$ cat config.mk
export PLATFORM = asap7
export DESIGN_NAME = pwm_ramp_ctrl
export DESIGN_NICKNAME = d
export VERILOG_FILES = /design/src/rtl/pwm_ctrl_pkg.sv /design/src/rtl/tick_divider.sv /design/src/rtl/pwm_ramp_ctrl.sv
export SDC_FILE = /design/constraint.sdc
export NUM_CORES = 1
export LEC_CHECK = 0
export ABC_AREA = 1
export BUFFER_PORTS_ARGS = -buffer_cell BUFx2_ASAP7_75t_R
export CAP_MARGIN = 20
export CORE_MARGIN = 1
export CORE_UTILIZATION = 55
export CORNER = TC
export DETAILED_ROUTE_END_ITERATION = 16
export HOLD_SLACK_MARGIN = 3.0
export PLACE_DENSITY = 0.75
export SLEW_MARGIN = 20
export SYNTH_ARGS = -nofsm -noshare
export SYNTH_HDL_FRONTEND = slang
export SYNTH_SLANG_ARGS = --single-unit
$ cat constraint.sdc
# times in ps, capacitances in fF
create_clock -name clk -period 390 [get_ports clk]
set_input_delay 78 -clock clk [delete_from_list [all_inputs] [get_ports clk]]
set_output_delay 78 -clock clk [all_outputs]
set_load 1 [all_outputs]
$ cat src/rtl/pwm_ctrl_pkg.sv
// pwm_ctrl_pkg: shared types and helpers for the PWM ramp controller.
//   ctrl_state_t : controller FSM states
//   DUTY_W       : duty-cycle width
//   step_toward  : move cur toward tgt by step, clamped so it never passes tgt
package pwm_ctrl_pkg;

  localparam int DUTY_W = 8;

  typedef enum logic [1:0] {IDLE, RAMP, BRAKE, DEAD} ctrl_state_t;

  // The arithmetic is one bit wider than the duty value so that both
  // overflow above 255 and underflow below 0 are visible. In either case the
  // result is clamped to tgt.
  function automatic logic [DUTY_W-1:0] step_toward(input logic [DUTY_W-1:0] cur,
                                                    input logic [DUTY_W-1:0] tgt,
                                                    input logic [DUTY_W-1:0] step);
    logic [DUTY_W:0] s;
    s           = '0;
    step_toward = cur;
    if (cur < tgt) begin
      s           = {1'b0, cur} + {1'b0, step};
      step_toward = (s > {1'b0, tgt}) ? tgt : s[DUTY_W-1:0];
    end else if (cur > tgt) begin
      s           = {1'b0, cur} - {1'b0, step};
      step_toward = (s[DUTY_W] || (s < {1'b0, tgt})) ? tgt : s[DUTY_W-1:0];
    end
  endfunction

endpackage

$ cat src/rtl/tick_divider.sv
// tick_divider: modulo-N counter of tick_i pulses.
//   clk_i  : clock
//   rst_i  : async active-high reset
//   clr_i  : synchronous clear; takes priority over tick_i
//   tick_i : count enable pulse
//   tc_o   : terminal count, high on a tick_i that arrives while the count is N-1
module tick_divider #(
  parameter int N = 4
) (
  input  logic clk_i,
  input  logic rst_i,
  input  logic clr_i,
  input  logic tick_i,
  output logic tc_o
);

  localparam int            CW   = (N > 1) ? $clog2(N) : 1;
  localparam logic [CW-1:0] LAST = CW'(N - 1);

  logic [CW-1:0] cnt_q, cnt_d;

  always_comb begin
    cnt_d = cnt_q;
    if (clr_i)       cnt_d = '0;
    else if (tick_i) cnt_d = (cnt_q == LAST) ? '0 : cnt_q + 1'b1;
  end

  always_ff @(posedge clk_i or posedge rst_i) begin
    if (rst_i) cnt_q <= '0;
    else       cnt_q <= cnt_d;
  end

  assign tc_o = tick_i && (cnt_q == LAST);

endmodule

$ cat src/rtl/pwm_ramp_ctrl.sv
// pwm_ramp_ctrl: slews the PWM duty cycle toward a commanded target in fixed
// steps aligned to PWM periods. A direction reversal first brakes to zero,
// then holds the PWM disabled for a dead-time, then flips the direction.
//   clk         : clock
//   clr         : async active-high reset
//   enable      : run enable; low forces an immediate stop
//   period_tick : one-cycle pulse at each PWM period start
//   tgt_valid   : command valid; tgt_duty/tgt_dir are latched when it is high
//   tgt_ready   : always high outside reset
//   duty_cycle  : registered duty to the PWM
//   dir         : registered motor direction
//   pwm_en      : registered PWM enable
//   busy        : registered, high while the state is not IDLE
module pwm_ramp_ctrl
  import pwm_ctrl_pkg::*;
#(
  parameter int STEP         = 8,
  parameter int RAMP_DIV     = 4,
  parameter int DEAD_PERIODS = 2
) (
  input  logic              clk,
  input  logic              clr,
  input  logic              enable,
  input  logic              period_tick,
  input  logic              tgt_valid,
  input  logic [DUTY_W-1:0] tgt_duty,
  input  logic              tgt_dir,
  output logic              tgt_ready,
  output logic [DUTY_W-1:0] duty_cycle,
  output logic              dir,
  output logic              pwm_en,
  output logic              busy
);

  localparam logic [DUTY_W-1:0] STEP_V = DUTY_W'(STEP);

  ctrl_state_t       state_q, state_d;
  logic [DUTY_W-1:0] duty_q, duty_d;
  logic [DUTY_W-1:0] t_duty_q, t_duty_d;
  logic              dir_q, dir_d;
  logic              t_dir_q, t_dir_d;
  logic              busy_q, pwm_en_q;
  logic              div_clr, dead_clr, step_tc, dead_tc;

  // The ramp divider qualifies duty steps. The dead divider counts the
  // reversal dead-time and is held at zero outside DEAD, so the tick that
  // finishes BRAKE is never counted toward the dead-time.
  tick_divider #(.N(RAMP_DIV)) u_ramp_div (
    .clk_i (clk), .rst_i (clr), .clr_i (div_clr), .tick_i (period_tick), .tc_o (step_tc)
  );

  tick_divider #(.N(DEAD_PERIODS)) u_dead_div (
    .clk_i (clk), .rst_i (clr), .clr_i (dead_clr), .tick_i (period_tick), .tc_o (dead_tc)
  );

  always_comb begin
    state_d  = state_q;
    duty_d   = duty_q;
    dir_d    = dir_q;
    t_duty_d = t_duty_q;
    t_dir_d  = t_dir_q;

    // Commands are accepted even while stopped. The FSM below reads only the
    // registered target, so a command that coincides with a step cannot
    // affect that step.
    if (tgt_valid) begin
      t_duty_d = tgt_duty;
      t_dir_d  = tgt_dir;
    end

    if (!enable) begin
      state_d = IDLE;
      duty_d  = '0;
    end else begin
      unique case (state_q)
        IDLE: begin
          if (t_dir_q != dir_q)        state_d = (duty_q != '0) ? BRAKE : DEAD;
          else if (duty_q != t_duty_q) state_d = RAMP;
        end
        RAMP: begin
          // A reversal pending mid-ramp starts braking at once. A step that is
          // due on this cycle already moves toward zero.
          if (t_dir_q != dir_q) begin
            state_d = BRAKE;
            if (step_tc) duty_d = step_toward(duty_q, '0, STEP_V);
          end else if (duty_q == t_duty_q) begin
            state_d = IDLE;
          end else if (step_tc) begin
            duty_d = step_toward(duty_q, t_duty_q, STEP_V);
          end
        end
        BRAKE: begin
          if (duty_q == '0)  state_d = DEAD;
          else if (step_tc)  duty_d  = step_toward(duty_q, '0, STEP_V);
        end
        DEAD: begin
          // The dead-time always runs to completion. If the target direction
          // has returned to the old direction, dir simply reloads that value.
          if (dead_tc) begin
            dir_d   = t_dir_q;
            state_d = (t_duty_q == '0) ? IDLE : RAMP;
          end
        end
        default: state_d = IDLE;
      endcase
    end

    div_clr  = !enable || (((state_q == IDLE) || (state_q == DEAD)) && (state_d != state_q));
    dead_clr = !enable || (state_q != DEAD);
  end

  always_ff @(posedge clk or posedge clr) begin
    if (clr) begin
      state_q  <= IDLE;
      duty_q   <= '0;
      dir_q    <= 1'b0;
      t_duty_q <= '0;
      t_dir_q  <= 1'b0;
      busy_q   <= 1'b0;
      pwm_en_q <= 1'b0;
    end else begin
      state_q  <= state_d;
      duty_q   <= duty_d;
      dir_q    <= dir_d;
      t_duty_q <= t_duty_d;
      t_dir_q  <= t_dir_d;
      busy_q   <= (state_d != IDLE);
      pwm_en_q <= enable && (state_d != DEAD);
    end
  end

  assign tgt_ready  = !clr;
  assign duty_cycle = duty_q;
  assign dir        = dir_q;
  assign pwm_en     = pwm_en_q;
  assign busy       = busy_q;

endmodule
$ cat asap7_excerpts/config.mk
# From asap7/config.mk (excerpt)
# A value set with ?= is a default, which the design's own settings replace.
export DONT_USE_CELLS          = *x1p*_ASAP7* *xp*_ASAP7*
export DONT_USE_CELLS          += SDF* ICG*
export PLACE_DENSITY ?= 0.60
export MIN_ROUTING_LAYER       ?= M2
export MIN_CLK_ROUTING_LAYER   ?= M4
export MAX_ROUTING_LAYER       ?= M7
$ cat asap7_excerpts/tech.lef
# From asap7/lef/asap7_tech_1x_201209.lef (excerpt)
LAYER M1
  TYPE ROUTING ;
  DIRECTION VERTICAL ;
  PITCH 0.036 ;
  WIDTH 0.018 ;
END M1
LAYER M2
  TYPE ROUTING ;
  DIRECTION HORIZONTAL ;
  WIDTH 0.018 ;
  PITCH 0.045 0.036 ;
END M2
LAYER M3
  TYPE ROUTING ;
  DIRECTION VERTICAL ;
  PITCH 0.036 ;
  WIDTH 0.018 ;
END M3
LAYER M4
  TYPE ROUTING ;
  DIRECTION HORIZONTAL ;
  PITCH 0.048 ;
  WIDTH 0.024 ;
END M4
LAYER M5
  TYPE ROUTING ;
  DIRECTION VERTICAL ;
  PITCH 0.048 ;
  WIDTH 0.024 ;
END M5
LAYER M6
  TYPE ROUTING ;
  DIRECTION HORIZONTAL ;
  PITCH 0.064 ;
  WIDTH 0.032 ;
END M6
LAYER M7
  TYPE ROUTING ;
  DIRECTION VERTICAL ;
  PITCH 0.064 ;
  WIDTH 0.032 ;
  TYPE ROUTING ;
  DIRECTION VERTICAL ;
END M7
# From asap7/lef/asap7sc7p5t_28_R_1x_220121a.lef (excerpt)
SITE asap7sc7p5t
  CLASS CORE ;
  SIZE 0.054 BY 0.270 ;
END asap7sc7p5t
$ cat asap7_excerpts/setRC.tcl
# From asap7/setRC.tcl (excerpt)
# Resistance in kohm and capacitance in fF, per um of wire. Final timing uses extracted values instead.
set_layer_rc -layer M2 -resistance 4.62311E-02 -capacitance 1.84542E-01
set_layer_rc -layer M3 -resistance 3.63251E-02 -capacitance 1.53955E-01
set_layer_rc -layer M4 -resistance 2.03083E-02 -capacitance 1.89434E-01
set_layer_rc -layer M5 -resistance 1.93005E-02 -capacitance 1.71593E-01
set_layer_rc -layer M6 -resistance 1.18619E-02 -capacitance 1.76146E-01
set_layer_rc -layer M7 -resistance 1.25311E-02 -capacitance 1.47030E-01
set_wire_rc -signal -resistance 3.23151E-02 -capacitance 1.73323E-01
set_wire_rc -clock -resistance 5.13971E-02 -capacitance 1.44549E-01
$ cat asap7_excerpts/cells.lib
/* Excerpt of the cell library that the flow read, with its values unchanged. It holds, for a
   selection of cell families, the type with the most total area after synthesis of the first run.
   It also covers part of the worst setup path after layout of the first run. Delay tables are given
   for some arcs of that path. The other tables are samples, cut to their first index points. All
   files have the units and conditions of the first. Other cells, attributes and tables are omitted.
   */
/* asap7/lib/NLDM/asap7sc7p5t_AO_RVT_TT_nldm_211120.lib.gz */
library (asap7sc7p5t_AO_RVT_TT_nldm_211120) {
  delay_model : table_lookup;
  capacitive_load_unit (1,ff);
  leakage_power_unit : "1pW";
  time_unit : "1ps";
  voltage_unit : "1V";
  nom_temperature : 25;
  nom_voltage : 0.7;
  operating_conditions (PVT_0P7V_25C) {
    process : 1;
    temperature : 25;
    voltage : 0.7;
  }
  lu_table_template (delay_template_7x7_x1) {
    variable_1 : input_net_transition;
    variable_2 : total_output_net_capacitance;
  }
  cell (AOI21x1_ASAP7_75t_R) {
    area : 0.11664;
    leakage_power () {
      value : 126.959;
    }
    pin (Y) {
      direction : output;
      function : "(!A1 * !B) + (!A2 * !B)";
      timing () {
        related_pin : "A1";
        timing_sense : negative_unate;
        timing_type : combinational;
        cell_fall (delay_template_7x7_x1) {
          index_1 ("5, 10, 20, 40, 80, 160, 320");
          index_2 ("0.36, 0.72, 1.44, 2.88, 5.76, 11.52, 23.04");
          values ( \
            "6.9247, 8.00895, 10.1289, 14.2799, 22.5099, 38.838, 71.5147", \
            "8.50124, 9.59464, 11.6793, 15.8575, 24.0835, 40.409, 73.1227", \
            "10.8871, 12.3065, 14.8763, 19.2206, 27.3657, 43.7184, 76.4218", \
            "13.9507, 15.9235, 19.3821, 25.0564, 34.2292, 50.5157, 82.9706", \
            "17.9599, 20.5863, 25.2465, 32.6864, 45.0458, 64.0724, 96.4819", \
            "23.1879, 26.6457, 32.806, 42.8356, 59.5936, 84.6131, 123.871", \
            "29.6373, 34.2868, 42.3219, 55.9951, 78.002, 112.476, 164.129" \
          );
        }
      }
    }
    pin (A1) {
      direction : input;
      capacitance : 1.11252;
    }
    pin (A2) {
      direction : input;
      capacitance : 0.963289;
    }
    pin (B) {
      direction : input;
      capacitance : 1.13437;
    }
  }
}
/* asap7/lib/NLDM/asap7sc7p5t_INVBUF_RVT_TT_nldm_220122.lib.gz */
library (asap7sc7p5t_INVBUF_RVT_TT_nldm_211120) {
  lu_table_template (delay_template_7x7_x1) {
    variable_1 : input_net_transition;
    variable_2 : total_output_net_capacitance;
  }
  cell (BUFx3_ASAP7_75t_R) {
    area : 0.08748;
    pin (Y) {
      direction : output;
      function : "A";
      timing () {
        related_pin : "A";
        timing_sense : positive_unate;
        timing_type : combinational;
        cell_rise (delay_template_7x7_x1) {
          index_1 ("5, 10, 20, 40, 80, 160, 320");
          index_2 ("1.44, 2.88, 5.76, 11.52, 23.04, 46.08, 92.16");
          values ( \
            "15.3359, 17.743, 21.9643, 29.8402, 45.2127, 75.7325, 136.685", \
            "17.108, 19.5031, 23.7218, 31.6066, 46.9681, 77.5072, 138.462", \
            "20.3993, 22.7706, 26.961, 34.7612, 50.1283, 80.6707, 141.619", \
            "25.6271, 28.069, 32.3295, 40.228, 55.5787, 85.9752, 146.954", \
            "32.6833, 35.2581, 39.5581, 47.4627, 62.842, 93.3083, 154.336", \
            "41.9449, 44.8229, 49.3642, 57.2867, 72.6131, 103.187, 164.469", \
            "53.6869, 56.99, 62.0785, 70.2437, 85.4655, 115.86, 176.886" \
          );
        }
      }
    }
    pin (A) {
      direction : input;
      capacitance : 0.62959;
    }
  }
}
/* asap7/lib/NLDM/asap7sc7p5t_OA_RVT_TT_nldm_211120.lib.gz */
library (asap7sc7p5t_OA_RVT_TT_nldm_211120) {
  cell (OAI21x1_ASAP7_75t_R) {
    area : 0.11664;
    leakage_power () {
      value : 140.085;
    }
    pin (Y) {
      direction : output;
      function : "(!A1 * !A2) + (!B)";
    }
    pin (A1) {
      direction : input;
      capacitance : 1.1124;
    }
    pin (A2) {
      direction : input;
      capacitance : 0.952497;
    }
    pin (B) {
      direction : input;
      capacitance : 1.25069;
    }
  }
}
/* asap7/lib/NLDM/asap7sc7p5t_SEQ_RVT_TT_nldm_220123.lib */
library (asap7sc7p5t_SEQ_RVT_TT_nldm_220123) {
  power_lut_template (passive_power_template_7x1) {
    variable_1 : input_transition_time;
  }
  cell (DFFASRHQNx1_ASAP7_75t_R) {
    area : 0.37908;
    leakage_power () {
      value : 288.555;
    }
    pin (QN) {
      direction : output;
      function : "IQN";
    }
    pin (CLK) {
      direction : input;
      capacitance : 0.462899;
      internal_power () {
        when : "(!D * !RESETN * !SETN * !QN)";
        rise_power (passive_power_template_7x1) {
          index_1 ("5, 10, 20");
          values ( \
            "0.267014, 0.264108, 0.259228" \
          );
        }
      }
    }
    pin (D) {
      direction : input;
      capacitance : 0.561679;
    }
    pin (RESETN) {
      direction : input;
      capacitance : 0.73979;
    }
    pin (SETN) {
      direction : input;
      capacitance : 1.07945;
    }
    ff (IQN,IQNN) {
      clear : "!SETN";
      clocked_on : "CLK";
      next_state : "!D";
      preset : "!RESETN";
    }
  }
}
/* asap7/lib/NLDM/asap7sc7p5t_SIMPLE_RVT_TT_nldm_211120.lib.gz */
library (asap7sc7p5t_SIMPLE_RVT_TT_nldm_211120) {
  lu_table_template (delay_template_7x7_x1) {
    variable_1 : input_net_transition;
    variable_2 : total_output_net_capacitance;
  }
  cell (NAND2x1_ASAP7_75t_R) {
    area : 0.08748;
    leakage_power () {
      value : 91.2355;
    }
    pin (Y) {
      direction : output;
      function : "(!A) + (!B)";
    }
    pin (A) {
      direction : input;
      capacitance : 0.990183;
    }
    pin (B) {
      direction : input;
      capacitance : 0.990331;
    }
  }
  cell (NOR2x1_ASAP7_75t_R) {
    area : 0.08748;
    leakage_power () {
      value : 82.0628;
    }
    pin (Y) {
      direction : output;
      function : "(!A * !B)";
    }
    pin (A) {
      direction : input;
      capacitance : 1.00136;
    }
    pin (B) {
      direction : input;
      capacitance : 1.01718;
    }
  }
  cell (NOR3x1_ASAP7_75t_R) {
    area : 0.16038;
    pin (Y) {
      direction : output;
      function : "(!A * !B * !C)";
      timing () {
        related_pin : "A";
        timing_sense : negative_unate;
        timing_type : combinational;
        cell_fall (delay_template_7x7_x1) {
          index_1 ("5, 10, 20, 40, 80, 160, 320");
          index_2 ("0.72, 1.44, 2.88, 5.76, 11.52, 23.04, 46.08");
          values ( \
            "8.58032, 11.1564, 16.043, 25.5269, 44.2726, 81.6676, 156.349", \
            "10.2442, 12.7289, 17.6523, 27.2404, 45.995, 83.386, 158.09", \
            "13.0715, 16.1143, 21.1043, 30.5789, 49.514, 86.8554, 161.565", \
            "17.0193, 21.0426, 27.5127, 37.5618, 56.3144, 93.729, 168.52", \
            "22.5826, 27.9896, 36.6271, 50.0996, 70.816, 108.484, 182.961", \
            "30.4854, 37.734, 49.5325, 68.0397, 95.2895, 137.513, 212.026", \
            "41.9289, 51.8092, 67.1664, 92.5135, 130.158, 186.132, 269.703" \
          );
        }
      }
    }
    pin (A) {
      direction : input;
      capacitance : 1.31584;
    }
    pin (B) {
      direction : input;
      capacitance : 1.27821;
    }
    pin (C) {
      direction : input;
      capacitance : 1.2352;
    }
  }
}
[Word level (Yosys, flattened, before mapping)]
Index checks and enable logic that the tools add are counted.
Cells by class
  shifts and indexed selects: 0
  magnitude comparators: 5
  multiply operators: 0
  reductions and logical operators: 19
  $add $sub $neg: 4
  divide/modulo/power cells: 0
  mux-type cells: 29
  bitwise operators: 0
  equal/unequal tests: 15
Operators by type and width (count)
  $mux 8: 12
  $mux 2: 10
  $logic_not 8->1: 2
  $pmux 8 s2: 1
  $add 8x4->9 const B: 1
  $gt 9x8->1: 1
  $lt 9x8->1: 1
  $sub 8x4->9 const B: 1
  $eq 8x8->1: 1
  $gt 8x1->1 const B: 1
  $gt 8x8->1: 1
  $lt 8x8->1: 1
  $ne 4x4->1 const B: 2
  $ne 8x8->1: 1
  $pmux 2 s4: 1
  $reduce_bool 8->1: 1
  $eq 2x2->1 const B: 3
  $reduce_bool 2->1: 3
  $mux 1: 5
  $ne 5x5->1 const B: 1
  $reduce_and 5->1: 1
  $logic_and 1x1->1: 4
  $logic_or 1x1->1: 4
  $ne 2x2->1 const B: 2
  other kinds (10): 11
Word-level totals
  output and inout bits: 12
  bits in writable memories: 0
  memory bits (read-only): 0
  input port bits: 14
  register bits after elaboration: 25
  bits in latches: 0
  memories: 0

[Logic depth before layout (Yosys ltp)]
Gate-level depths: netlist of the first run.
  word-level depth: 11
  mapped depth: 15
  depth with buffers taken out: 14

[Hierarchy]
From an unflattened synthesis of the first run, not the netlist that was laid out.
Unflattened totals
  cells, all modules: 329
  area, all modules: 38.987 µm²
By module, submodules not included
  pwm_ramp_ctrl: cells an instance 306, seq. area each 8.340 µm², area each 36.086 µm², instances 1
  tick_divider (u_ramp_div): cells an instance 14, seq. area each 0.758 µm², area each 1.822 µm², instances 1
  tick_divider (u_dead_div): cells an instance 9, seq. area each 0.379 µm², area each 1.079 µm², instances 1

[Worst setup path after synthesis of the first run]
OpenSTA, ideal clock, no wires.
  path kind: register to register
  start: register duty_q[3], in the netlist duty_cycle[3]
  end: register duty_q[0], in the netlist duty_cycle[0]
  data required time: 365.0 ps
  setup time: 25.0 ps
  stages on the path, launching flop included: 15
  buffers on the path: 1
  arrival: 397.9 ps
  slack: -32.8 ps
  cells stage by stage: DFFASRHQNx1 > BUFx12f > NOR2x1 > NAND2x1 > NOR2x1 > FAx1 > INVx1 > OAI21x1 > NOR2x1 > NAND3x1 > OAI21x1 > AOI21x1 > OAI21x1 > NAND3x1 > OAI21x1
On the way
  word-level cells in the longest chain between the ends: 11
  elaborated cells on any way between the ends: 27
  those cells by class: add/sub: 2; order compare: 5; eq/ne: 4; mux: 13; reduce/logical: 3
Ends and longest elaborated chain
  from (decl): RTL line pwm_ramp_ctrl.sv:38  | logic [DUTY_W-1:0] duty_q, duty_d;
  from (signal assigned): RTL line pwm_ramp_ctrl.sv:123  | duty_q <= duty_d;
  $sub 8x4->9: RTL line pwm_ctrl_pkg.sv:24  | s = {1'b0, cur} - {1'b0, step};
  $lt 9x8->1: RTL line pwm_ctrl_pkg.sv:25  | step_toward = (s[DUTY_W] || (s < {1'b0, tgt})) ? tgt : s[DUTY_W-1:0];
  $logic_or 1x1->1: RTL line pwm_ctrl_pkg.sv:25
  $mux 8: RTL line pwm_ctrl_pkg.sv:25
  $mux 8: RTL line pwm_ctrl_pkg.sv:23  | end else if (cur > tgt) begin
  $mux 8: RTL line pwm_ctrl_pkg.sv:20  | if (cur < tgt) begin
  $mux 8: RTL line pwm_ramp_ctrl.sv:88  | end else if (step_tc) begin
  $mux 8: RTL line pwm_ramp_ctrl.sv:86  | end else if (duty_q == t_duty_q) begin
  $mux 8: RTL line pwm_ramp_ctrl.sv:83  | if (t_dir_q != dir_q) begin
  $pmux 8 s2: RTL line pwm_ramp_ctrl.sv:75  | unique case (state_q)
  $mux 8: RTL line pwm_ramp_ctrl.sv:71  | if (!enable) begin
Several ways; a longest one is shown, not always the timed one. The select of a mux whose other input is x is not followed.
A chain may end at the register's enable or synchronous reset.

[Worst setup path after layout of the first run]
  start: register duty_q[4], in the netlist duty_cycle[4]
  end: register duty_q[0], in the netlist duty_cycle[0]
The elaborated chain is that of the path after synthesis.

[The excerpt's cells in the synthesized netlist of the first run]
Instances and area
  DFFASRHQNx1: count 25, total area 9.477 µm²
  NAND2x1: count 62, total area 5.424 µm²
  NOR2x1: count 42, total area 3.674 µm²
  AOI21x1: count 30, total area 3.499 µm²
  OAI21x1: count 30, total area 3.499 µm²
  NOR3x1: count 8, total area 1.283 µm²
  BUFx3: count 3, total area 0.262 µm²
  types not in the excerpt (27): count 142, total area 11.810 µm²
  total: count 342, total area 38.929 µm²

[Slew, load and delay along the final worst setup path of the first run]
Loads are pin plus wire capacitance. Wire resistance can move a delay away from a plain table lookup.
Start of the path
  path kind: register to register
  launch clock arrival: 51.4 ps
Arcs
  DFFASRHQNx1: arc CLK->QN, transitions rise->rise, wire delay to the input 0.0 ps, slew at the input 45.0 ps, fanout 2, output load 2.88 fF, arc delay 76.5 ps
  NOR2x2: arc B->Y, transitions rise->fall, wire delay to the input 0.2 ps, slew at the input 39.7 ps, fanout 2, output load 3.08 fF, arc delay 20.0 ps
  NAND2x2: arc B->Y, transitions fall->rise, wire delay to the input 0.3 ps, slew at the input 22.0 ps, fanout 2, output load 2.91 fF, arc delay 17.4 ps
  NOR2x2: arc A->Y, transitions rise->fall, wire delay to the input 0.4 ps, slew at the input 20.4 ps, fanout 2, output load 2.66 fF, arc delay 16.0 ps
  FAx1: arc A->SN, transitions fall->rise, wire delay to the input 0.2 ps, slew at the input 20.7 ps, fanout 2, output load 1.41 fF, arc delay 51.2 ps
  BUFx3: arc A->Y, transitions rise->rise, wire delay to the input 0.1 ps, slew at the input 54.0 ps, fanout 1, output load 1.25 fF, arc delay 27.7 ps
  AOI21x1: arc B->Y, transitions rise->fall, wire delay to the input 0.1 ps, slew at the input 9.8 ps, fanout 2, output load 2.12 fF, arc delay 11.9 ps
  NAND2x1: arc B->Y, transitions fall->rise, wire delay to the input 0.1 ps, slew at the input 21.3 ps, fanout 1, output load 1.44 fF, arc delay 17.1 ps
  NOR3x1: arc A->Y, transitions rise->fall, wire delay to the input 0.2 ps, slew at the input 20.0 ps, fanout 2, output load 1.82 fF, arc delay 17.4 ps
  NAND2x1: arc A->Y, transitions fall->rise, wire delay to the input 0.1 ps, slew at the input 27.6 ps, fanout 3, output load 3.10 fF, arc delay 28.2 ps
  AOI21x1: arc A1->Y, transitions rise->fall, wire delay to the input 0.3 ps, slew at the input 36.6 ps, fanout 2, output load 2.34 fF, arc delay 21.9 ps
  OAI21x1: arc A1->Y, transitions fall->rise, wire delay to the input 0.2 ps, slew at the input 25.6 ps, fanout 4, output load 3.49 fF, arc delay 27.8 ps
  NAND3x1: arc C->Y, transitions rise->fall, wire delay to the input 0.2 ps, slew at the input 39.7 ps, fanout 3, output load 3.26 fF, arc delay 22.3 ps
  OAI21x1: arc A2->Y, transitions fall->rise, wire delay to the input 0.3 ps, slew at the input 32.3 ps, fanout 1, output load 0.77 fF, arc delay 16.6 ps
End of the path
  arrival: 426.4 ps
  data required time: 426.9 ps
  slack: 0.4 ps

==> impl_metrics.py, run 1 <==
metrics = {
    "status": {
        "run_status": "completed",
    },
    "synth": {
        "synth-seq-cells": 25,
        "yosys-top-cells-area": "DFFASRHQNx1, NAND2x1, NOR2x1",
        "synth.avg_cell_area_sq_um": 0.114,
        "async_reset_ff_share_pct": 100,
        "yosys-top-cells-count": "NAND2x1, INVx1, NOR2x1, AOI21x1, OAI21x1",
        "synth_most_common_cell": "NAND2x1",
        "synth-main-ff-cell": "DFFASRHQNx1",
        "synthCells": 342,
        "synth_top_area_cell": "DFFASRHQNx1",
        "ys_types": 34,
        "seq_area_frac_synth_pct": 24.3,
        "yosys_warnings": 1,
        "synth_top_area_share_pct": 24.3,
        "synth_area_sq_um": 38.9,
    },
    "placed_design": {
        "place_congestion": 0.597,
        "dpl.cell_count": 465,
        "dp_hpwl_um": 631,
        "place_ws_ps": -14.3,
        "portBuffers": 25,
    },
    "setup_path": {
        "r2r_setup_slack_ps": 0.4,
        "max_stage_delay_ps": 77,
        "cp.arrival_ps": 426,
        "timing_worst_setup_path_type": "register to register",
        "cp.required_ps": 427,
        "critPathBufInv": 1,
        "slowest_stage": "DFFASRHQNx1",
        "critPathCaptureType": "register",
        "crit_fanout": 4,
        "critPathLaunchType": "register",
        "crit_chain": "NOR2x2 > NAND2x2 > NOR2x2 > FAx1 > BUFx3 > AOI21x1 > NAND2x1 > NOR3x1 > NAND2x1 > AOI21x1 > OAI21x1 > NAND3x1 > OAI21x1",
        "crit_family": "simple AND/OR/NAND/NOR gates",
        "cp-startpoint": "duty_cycle[4]",
        "timing.rr.start": "duty_cycle[4]",
    },
    "clock_network": {
        "cts-buffers-inserted": 3,
        "cts_tree": "built",
        "clkTransAtPathRegs_ps": 45,
        "clockBufferDepth": 2,
        "postCtsHoldBufs": 0,
        "worst_skew_pair.late_latency_ps": 52,
        "h-tree-depth": 1,
        "cts_root_buf": "BUFx2",
        "cts_sinks": 25,
    },
    "route": {
        "dr_wl_m4_um": 77,
        "m2Wirelength_um": 287,
        "wl_m3_um": 382,
        "routed_wl_um": 757,
        "viasPerCell": 6.17,
        "wl_per_cell_um": 1.59,
        "drc": 0,
        "dr.pass1.iters": 3,
        "ant_nets": 0,
        "first_iter_violations": 16,
        "via_count": 2938,
    },
    "floorplanning": {
        "rows": 30,
        "initial_core_util_pct": 57.4,
        "die_x_um": 10.4,
        "dieArea_sq_um": 108,
        "fp.coreArea_sq_um": 67.8,
        "die_h_um": 10.4,
        "io_pins": 26,
    },
    "global_routing": {
        "first_global_vias": 2785,
        "overflow": 0,
        "grt_pass1_wl_um": 1260,
        "grt_max_degree": 26,
        "grt_usage_pct": 8.80,
    },
    "cells_and_area": {
        "final_cells": 476,
        "finalCoreUtilization_pct": 67.9,
        "finalNetCount": 432,
        "fillCellCount": 404,
        "n_antenna_cell": 0,
        "syn_to_final_growth_pct": 18.3,
        "drive_gt1_share_pct": 24.3,
    },
    "timing": {
        "whs_ps": 37.5,
        "slew_violations": 0,
        "max_slew.worst_pin.slew_ps": 80.1,
        "fmax_ghz": 2.57,
        "skew_ps": 5.19,
        "post-route-period-util_pct": 99.9,
        "rsz0062_at_grt": "yes",
        "finalCriticalPeriod_ps": 390,
        "fin_ws_ps": 0.415,
        "slew-limit-headroom_pct": 75.0,
        "finalSetupViolCount": 0,
        "hold_viol": 0,
    },
    "hold_path": {
        "min_path_type": "primary input to register",
        "hp-start": "tgt_duty[2]",
    },
    "pwr": {
        "p_total_uw": 771,
        "ir_drop_mv": 5.88,
        "p_leak_nw": 32.6,
        "power_density_mw_per_mm2": 16700,
    },
    "job": {
        "cap_viol_max_count": 0,
    },
}
registers in the layout (all words and copies together) (netlist names):
name              flops
busy                  1
u_ramp_div.cnt_q      2
t_duty_q              8
duty_cycle            8
dir                   1
u_dead_div.cnt_q      1
state_q               2
pwm_en                1
t_dir_q               1
where the power goes:
group / internal (mW) / switching [mW] / total [mW] / leakage (nW)
clock: 0.0187 / 0.0235 / 0.0422 / 0.512
sequential: 0.0799 / 0.0182 / 0.0981 / 4.04
combinational: 0.241 / 0.390 / 0.631 / 28.1
total: 0.339 / 0.432 / 0.771 / 32.6
worst register-to-register path, delay by kind of cell (launching register included):
| family | cells | stage delay [ps] |
|---|---|---|
| adders and majority gates | 1 | 51 |
| AOI/OAI and AO/OA | 4 | 79 |
| buffers and inverters | 1 | 28 |
| and+or+nand+nor | 7 | 140 |
| DFF | 1 | 77 |
metrics by stage:
step	setup TNS [ps]	area, sq um
after floorplan	-88.5	40.1
after global placement	-2.24	44.8
after detailed placement	-44.4	44.8
after CTS	0	45.7
after global routing	-131	46.1
final	0	46.1
cell type report:
type | instances | area, sq um | share of cell area (%)
sequential | 25 | 9.48 | 20.6
timing repair buffer | 57 | 4.74 | 10.3
clock buffer | 4 | 0.423 | 0.918
tie | 25 | 1.09 | 2.37
multi-input combinational | 248 | 25.9 | 56.3
tap | 60 | 1.75 | 3.80
inverter | 57 | 2.65 | 5.76
layout by cell type (no fill, tap or decap):
cell         Yosys  routed
NOR2x1          42      39
TIEHIx1          1      25
AND2x2          11      11
OR2x2            1       1
INVx4            1       1
MAJx2            1       1
DFFASRHQNx1     25      25
INVx3            2       2
BUFx2            4      28
NAND3x1          3       3
OAI21x1         30      30
NOR2x2           1       4
OAI22x1          1       1
INVx2            4       4
OR5x1            1       1
BUFx10           0       1
AO221x1          2       2
AND3x1          13      13
AOI21x1         30      30
FAx1             1       1
XNOR2x2          3       3
OR3x1            2       2
NOR3x2           0       1
INVx1           50      50
OR4x1            2       2
XOR2x2           5       5
NAND2x1         62      61
OA21x2           2       2
BUFx3            3      30
AO21x1          23      23
NOR3x1           8       7
AO221x2          1       1
NAND2x2          3       4
BUFx6f           1       2
layer usage:
layer	track usage, %	share of wire [%]	up-vias
M7	0	0	-
M5	1.35	1.2	0
M4	1.77	10	15
M6	0	0	0
M3	18.4	50	147
M2	21.0	38	1570
M1	-	-	1206
repair_timing:
action / in CTS / in global routing
resized for setup: 2 / 1
setup buffers: 4 / 4
endpoints found under the setup margin: 6 / 8
endpoints found under the hold margin: 0 / 0
pin swaps: 7 / 11
logic make-up (layout without fill, tap and decap cells):
family                     Yosys count  after routing  synth area share [%]
and+or+nand+nor                    149            149                  36.3
AOI/OAI and AO/OA                   89             89                  25.2
buffers and inverters               68            118                  9.89
DFF                                 25             25                  24.3
xor gates and xnor gates             8              8                  3.30
adders and majority gates            2              2                 0.861
other                                1             25                 0.112
worst paths after layout:
kind	end	cells past startpoint
max	duty_cycle[0]	13
min	t_duty_q[2]	2
max reg2reg	duty_cycle[0]	13
min reg2reg	u_dead_div.cnt_q	2
max in group asynchronous	duty_cycle[7]	3
min in group asynchronous	t_duty_q[2]	3
Power figures use the tool's default switching activity.
==> inputs of run 2 (changes only) <==
--- a/config.mk
+++ b/config.mk
@@ -8,6 +8,7 @@
 export ABC_AREA = 1
 export BUFFER_PORTS_ARGS = -buffer_cell BUFx2_ASAP7_75t_R
 export CAP_MARGIN = 20
+export CORE_ASPECT_RATIO = 1.25
 export CORE_MARGIN = 1
 export CORE_UTILIZATION = 55
 export CORNER = TC
==> constraint.sdc (replaced) <==
# times in ps, capacitances in fF
create_clock -name clk -period 390 [get_ports clk]
set_input_delay 58.5 -clock clk [delete_from_list [all_inputs] [get_ports clk]]
set_output_delay 58.5 -clock clk [all_outputs]
set_load 1 [all_outputs]
==> run 2 against run 1 <==
The flow now finishes with violations (negative setup slack). Clock skew down 0.36 ps. Final area down 0.63%. Sequential share of layout area up 0.13 points. Global-route usage up 0.17 points. Flip-flop and latch count unchanged. First-iteration DRC count rose to 2.8 times the previous value. Setup slack worse by 5.7 ps. Critical endpoint is now duty_cycle[2]. Largest power group unchanged. Highest routed layer unchanged.
==> impl_metrics.py, run 2 (synthesized netlist as in run 1, its figures left out) <==
metrics = {
    "timing": {
        "fmax_ghz": 2.53,
        "hold_viol": 0,
        "rsz0062_at_grt": "yes",
        "skew_ps": 4.83,
        "finalSetupViolCount": 3,
        "slew_violations": 0,
        "fin_ws_ps": -5.25,
        "finalCriticalPeriod_ps": 395,
        "max_slew.worst_pin.slew_ps": 88.4,
        "slew-limit-headroom_pct": 72.4,
        "post-route-period-util_pct": 101,
    },
    "cells_and_area": {
        "fillCellCount": 404,
        "layout_commonest_cell": "NAND2x1",
        "finalNetCount": 431,
        "final_cell_mix": "NAND2x1, INVx1, NOR2x1",
        "drive_gt1_share_pct": 23.6,
        "seqCellArea_sq_um": 9.48,
        "n_antenna_cell": 0,
        "final_cell_area_sq_um": 45.8,
        "multi_input_area_sq_um": 25.7,
        "syn_to_final_growth_pct": 17.6,
    },
    "clock_network": {
        "postCtsHoldBufs": 0,
        "h-tree-depth": 1,
        "cts_root_buf": "BUFx2",
        "cts_sinks": 25,
        "clkTransAtPathRegs_ps": 43,
        "cts-buffers-inserted": 3,
        "cts_tree": "built",
        "clockBufferDepth": 2,
        "worst_skew_pair.late_latency_ps": 52,
    },
    "route": {
        "m2Wirelength_um": 262,
        "drc": 0,
        "routed_wl_um": 787,
        "dr_wl_m4_um": 54,
        "dr.pass1.iters": 3,
        "first_iter_violations": 44,
        "via_count": 2982,
        "ant_nets": 0,
        "wl_m3_um": 438,
        "wl_per_cell_um": 1.63,
        "viasPerCell": 6.17,
    },
    "floorplanning": {
        "initial_core_util_pct": 56.9,
        "dieArea_sq_um": 109,
        "rows": 34,
        "die_x_um": 9.52,
        "io_pins": 26,
        "die_h_um": 11.4,
        "fp.coreArea_sq_um": 68.4,
    },
    "setup_path": {
        "max_stage_delay_ps": 77,
        "critPathCaptureType": "register",
        "r2r_setup_slack_ps": -5,
        "timing.rr.start": "duty_cycle[3]",
        "timing_worst_setup_path_type": "register to register",
        "cp-startpoint": "duty_cycle[3]",
        "critPathLaunchType": "register",
        "crit_fanout": 4,
        "cp.arrival_ps": 429,
        "path_common_cell": "OAI21x1",
        "slowest_stage": "DFFASRHQNx1",
        "crit_chain": "NOR2x2 > NAND2x2 > NOR2x2 > FAx1 > INVx1 > OAI21x1 > NOR2x1 > NAND3x1 > OAI21x1 > AOI21x1 > OAI21x1 > NAND3x1 > OAI21x1",
        "cp.required_ps": 423,
    },
    "placed_design": {
        "dpl_cell_area_sq_um": 44.9,
        "portBuffers": 25,
        "place_congestion": 0.589,
        "dp_hpwl_um": 658,
    },
    "pwr": {
        "ir_drop_mv": 4.18,
        "p_leak_nw": 31.9,
        "p_total_uw": 751,
        "power_density_mw_per_mm2": 16400,
    },
    "hold_path": {
        "min_path_type": "primary input to register",
        "hp-start": "tgt_duty[5]",
    },
    "status": {
        "run_status": "complete, but fails checks",
        "violations": "negative setup slack",
    },
    "global_routing": {
        "grt_pass1_wl_um": 1260,
        "grt_usage_pct": 8.97,
        "first_global_vias": 2800,
        "overflow": 0,
        "grt_max_degree": 26,
    },
    "job": {
        "cap_viol_max_count": 0,
    },
}
==> run 2: repair_timing <==
action | CTS | global route
endpoints found under the setup margin | 5 | 8
gates resized for setup | 0 | 0
setup buffers | 4 | 3
pin swaps | 7 | 3
==> run 2: where the power goes <==
group          switching (mW)  internal (mW)  leakage, nW  total [mW]
clock                  0.0235         0.0105        0.273      0.0340
sequential             0.0189         0.0799         4.04      0.0988
combinational           0.385          0.233         27.6       0.618
total                   0.427          0.323         31.9       0.751
==> run 2: path summary, 6_finish.rpt <==
path	endpoint	depth (start not counted)
min in group asynchronous	u_ramp_div.cnt_q[0]	3
max	duty_cycle[2]	13
max in group asynchronous	t_duty_q[6]	3
min reg2reg	u_dead_div.cnt_q	2
max reg2reg	duty_cycle[2]	13
min	t_duty_q[5]	2
==> run 2: routing by layer <==
layer  part of all wire [%]  vias up  global-route usage [%]
M3                       56      142                    20.4
M4                      6.9       27                    1.22
M6                        0        0                       0
M1                        -     1205                       -
M7                        0        -                       0
M5                      3.9        0                    3.02
M2                       33     1608                    18.3
==> run 2: layout make-up <==
cell class / count / area share, %
Tap cell: 68 / 4.33
Sequential cell: 25 / 20.7
Multi-Input combinational cell: 248 / 56.2
Tie cell: 25 / 2.39
Inverter: 57 / 5.80
Clock buffer: 4 / 0.637
Timing Repair Buffer: 56 / 9.91
==> run 2: per-stage QoR <==
| step | util (%) | TNS, ps | instances | hold slack (ps) | setup slack, ps |
|---|---|---|---|---|---|
| floorplan | - | -88.5 | 366 | 65.6 | -20.7 |
| global placement | 65.6 | -1.31 | 472 | 73.3 | -0.593 |
| detailed placement | 65.6 | -39.9 | 472 | 74.2 | -13.9 |
| CTS | 66.5 | -0.0587 | 480 | 16.7 | -0.0587 |
| global route | 66.9 | -96.2 | 483 | 13.4 | -18.4 |
| finish | 66.9 | -10.7 | 483 | 17.4 | -5.25 |
==> run 2: critical path, delay by kind of cell, from the launching register on <==
family | cells | cell delay (ps)
buffers and inverters | 1 | 23
AOI/OAI and AO/OA | 5 | 109
DFF | 1 | 77
and+or+nand+nor | 6 | 108
adders and majority gates | 1 | 59
==> inputs of run 3 (changes only) <==
--- a/config.mk
+++ b/config.mk
@@ -13,6 +13,7 @@
 export CORE_UTILIZATION = 55
 export CORNER = TC
 export DETAILED_ROUTE_END_ITERATION = 16
+export GPL_TIMING_DRIVEN = 0
 export HOLD_SLACK_MARGIN = 3.0
 export PLACE_DENSITY = 0.75
 export SLEW_MARGIN = 20
==> run 3 against run 2 <==
The flow still finishes with violations (negative setup slack). Sequential share of layout area down 0.14 points. Final area is 0.70% higher. Clock power down 3%. Via count decreased by 1.1%. Combinational power grew 4.7%. Fmax down 3.2%. Sequential power decreased by 7.0%. Register-to-register slack worse by 13 ps. Utilization is 0.47 points higher. Critical path depth increased by 1. Die area is the same. First-iteration DRC count decreased by 57%. Critical endpoint unchanged. Largest power group unchanged.
==> impl_metrics.py, run 3 (synthesized netlist as in run 1, its figures left out) <==
metrics = {
    "floorplanning": {
        "dieArea_sq_um": 109,
        "fp.coreArea_sq_um": 68.4,
        "die_x_um": 9.52,
        "io_pins": 26,
        "die_h_um": 11.4,
        "initial_core_util_pct": 56.9,
        "rows": 34,
    },
    "timing": {
        "max_slew.worst_pin.slew_ps": 221,
        "post-route-period-util_pct": 105,
        "hold_viol": 0,
        "finalCriticalPeriod_ps": 408,
        "fin_ws_ps": -18.2,
        "slew-limit-headroom_pct": 31.0,
        "fmax_ghz": 2.45,
        "finalSetupViolCount": 7,
        "slew_violations": 0,
        "skew_ps": 5.40,
        "rsz0062_at_grt": "yes",
    },
    "setup_path": {
        "reg2reg_to": "duty_cycle[2]",
        "ff2ff_path_depth": 14,
        "r2r_setup_slack_ps": -18,
        "critPathCaptureType": "register",
        "crit_fanout": 4,
        "cp.required_ps": 421,
        "slowest_stage": "DFFASRHQNx1",
        "max_stage_delay_ps": 68,
        "critPathBufInv": 2,
        "cp-startpoint": "duty_cycle[3]",
        "timing.rr.start": "duty_cycle[3]",
        "critPathLaunchType": "register",
        "crit_family": "simple AND/OR/NAND/NOR gates",
        "timing_worst_setup_path_type": "register to register",
        "crit_chain": "BUFx12 > NOR2x2 > NAND2x2 > NOR2x2 > FAx1 > BUFx3 > AOI21x1 > NAND2x1 > NOR3x1 > NAND2x1 > AOI21x1 > OAI21x1 > NAND3x1 > OAI21x1",
        "cp.arrival_ps": 439,
    },
    "cells_and_area": {
        "finalCoreUtilization_pct": 67.4,
        "layout_commonest_cell": "NAND2x1",
        "finalNetCount": 430,
        "final_cells": 482,
        "n_antenna_cell": 0,
        "final_cell_mix": "NAND2x1, INVx1, NOR2x1",
        "drive_gt1_share_pct": 23.4,
        "syn_to_final_growth_pct": 18.4,
    },
    "route": {
        "drc": 0,
        "m2Wirelength_um": 263,
        "dr.pass1.iters": 4,
        "dr_wl_m4_um": 50,
        "viasPerCell": 6.12,
        "via_count": 2950,
        "wl_m3_um": 422,
        "wl_per_cell_um": 1.57,
        "ant_nets": 0,
        "first_iter_violations": 19,
        "routed_wl_um": 758,
    },
    "global_routing": {
        "grt_max_degree": 27,
        "grt_pass1_wl_um": 1260,
        "overflow": 0,
        "grt_usage_pct": 8.89,
        "first_global_vias": 2744,
    },
    "clock_network": {
        "cts-buffers-inserted": 3,
        "h-tree-depth": 1,
        "clkTransAtPathRegs_ps": 44,
        "cts_sinks": 25,
        "cts_tree": "built",
        "worst_skew_pair.late_latency_ps": 51,
        "clockBufferDepth": 2,
        "cts_root_buf": "BUFx2",
    },
    "hold_path": {
        "hp-start": "tgt_duty[1]",
        "min_to": "t_duty_q[1]",
        "min_path_type": "primary input to register",
        "hold_depth": 2,
    },
    "placed_design": {
        "place_congestion": 0.566,
        "portBuffers": 23,
        "dp_hpwl_um": 611,
        "dpl.cell_count": 457,
        "place_ws_ps": -62.2,
    },
    "status": {
        "run_status": "complete, but fails checks",
        "violations": "negative setup slack",
    },
    "pwr": {
        "power_density_mw_per_mm2": 16800,
        "ir_drop_mv": 3.96,
        "p_leak_nw": 32.8,
    },
    "job": {
        "cap_viol_max_count": 0,
    },
}
==> run 3: cell types whose count changed in the layout (fill, tap and decap cells not counted), sizes merged <==
cell,previous run,this run
BUF,60,59
==> run 3: power by group <==
| group | switching, mW | leakage, nW | total [mW] | internal (mW) |
|---|---|---|---|---|
| clock network | 0.0224 | 0.273 | 0.0329 | 0.0105 |
| logic | 0.394 | 28.4 | 0.647 | 0.253 |
| registers | 0.0120 | 4.04 | 0.0919 | 0.0799 |
| total | 0.429 | 32.8 | 0.772 | 0.344 |
==> run 3: worst max path at each step <==
| stage | to | slack, ps | cells past startpoint |
|---|---|---|---|
| floorplan | duty_cycle[0] | -21 | 14 |
| global placement | duty_cycle[1] | -52 | 14 |
| detailed placement | duty_cycle[1] | -62 | 14 |
| CTS | duty_cycle[1] | -18 | 14 |
| global route | duty_cycle[2] | -32 | 14 |
| finish | duty_cycle[2] | -18 | 14 |
==> run 3: worst register-to-register path: cells and delay by family, from the launching register on <==
family / cells / stage delay [ps]
adders and majority gates: 1 / 54
AOI/OAI and AO/OA: 4 / 79
buffers and inverters: 2 / 60
and+or+nand+nor: 7 / 128
DFF: 1 / 68
==> run 3: per-stage QoR <==
step                      power (mW)  TNS [ps]  area [sq um]  hold slack [ps]
after floorplan                0.612     -88.5          40.1             65.6
after global placement         0.674      -299          43.8             73.3
after detailed placement       0.679      -369          43.8             74.0
after CTS                      0.742     -69.7          45.3             17.9
after global routing           0.807      -191          46.1             15.9
final                          0.772     -76.3          46.1             20.0
==> run 3: repair_timing <==
action / CTS / global route
gates resized for setup: 3 / 0
endpoints found under the setup margin: 8 / 8
pin swaps: 10 / 8
hold buffers: 0 / 0
setup buffers: 12 / 9
==> run 3: final cells by class <==
cell class	count	area [sq um]
Tap cell	68	1.98
Multi-Input combinational cell	248	25.7
Sequential cell	25	9.48
Inverter	57	2.68
Clock buffer	4	0.292
Timing Repair Buffer	44	3.63
Fill cell	412	22.3
Tie cell	25	1.09
Buffer	11	1.20
==> run 3: per-layer routing <==
layer	track usage, %	vias up	part of all wire, %
M6	0	0	0
M2	18.9	1589	35
M3	20.1	132	56
M1	-	1203	-
M4	1.45	26	6.6
M5	2.23	0	2.9
M7	0	-	0
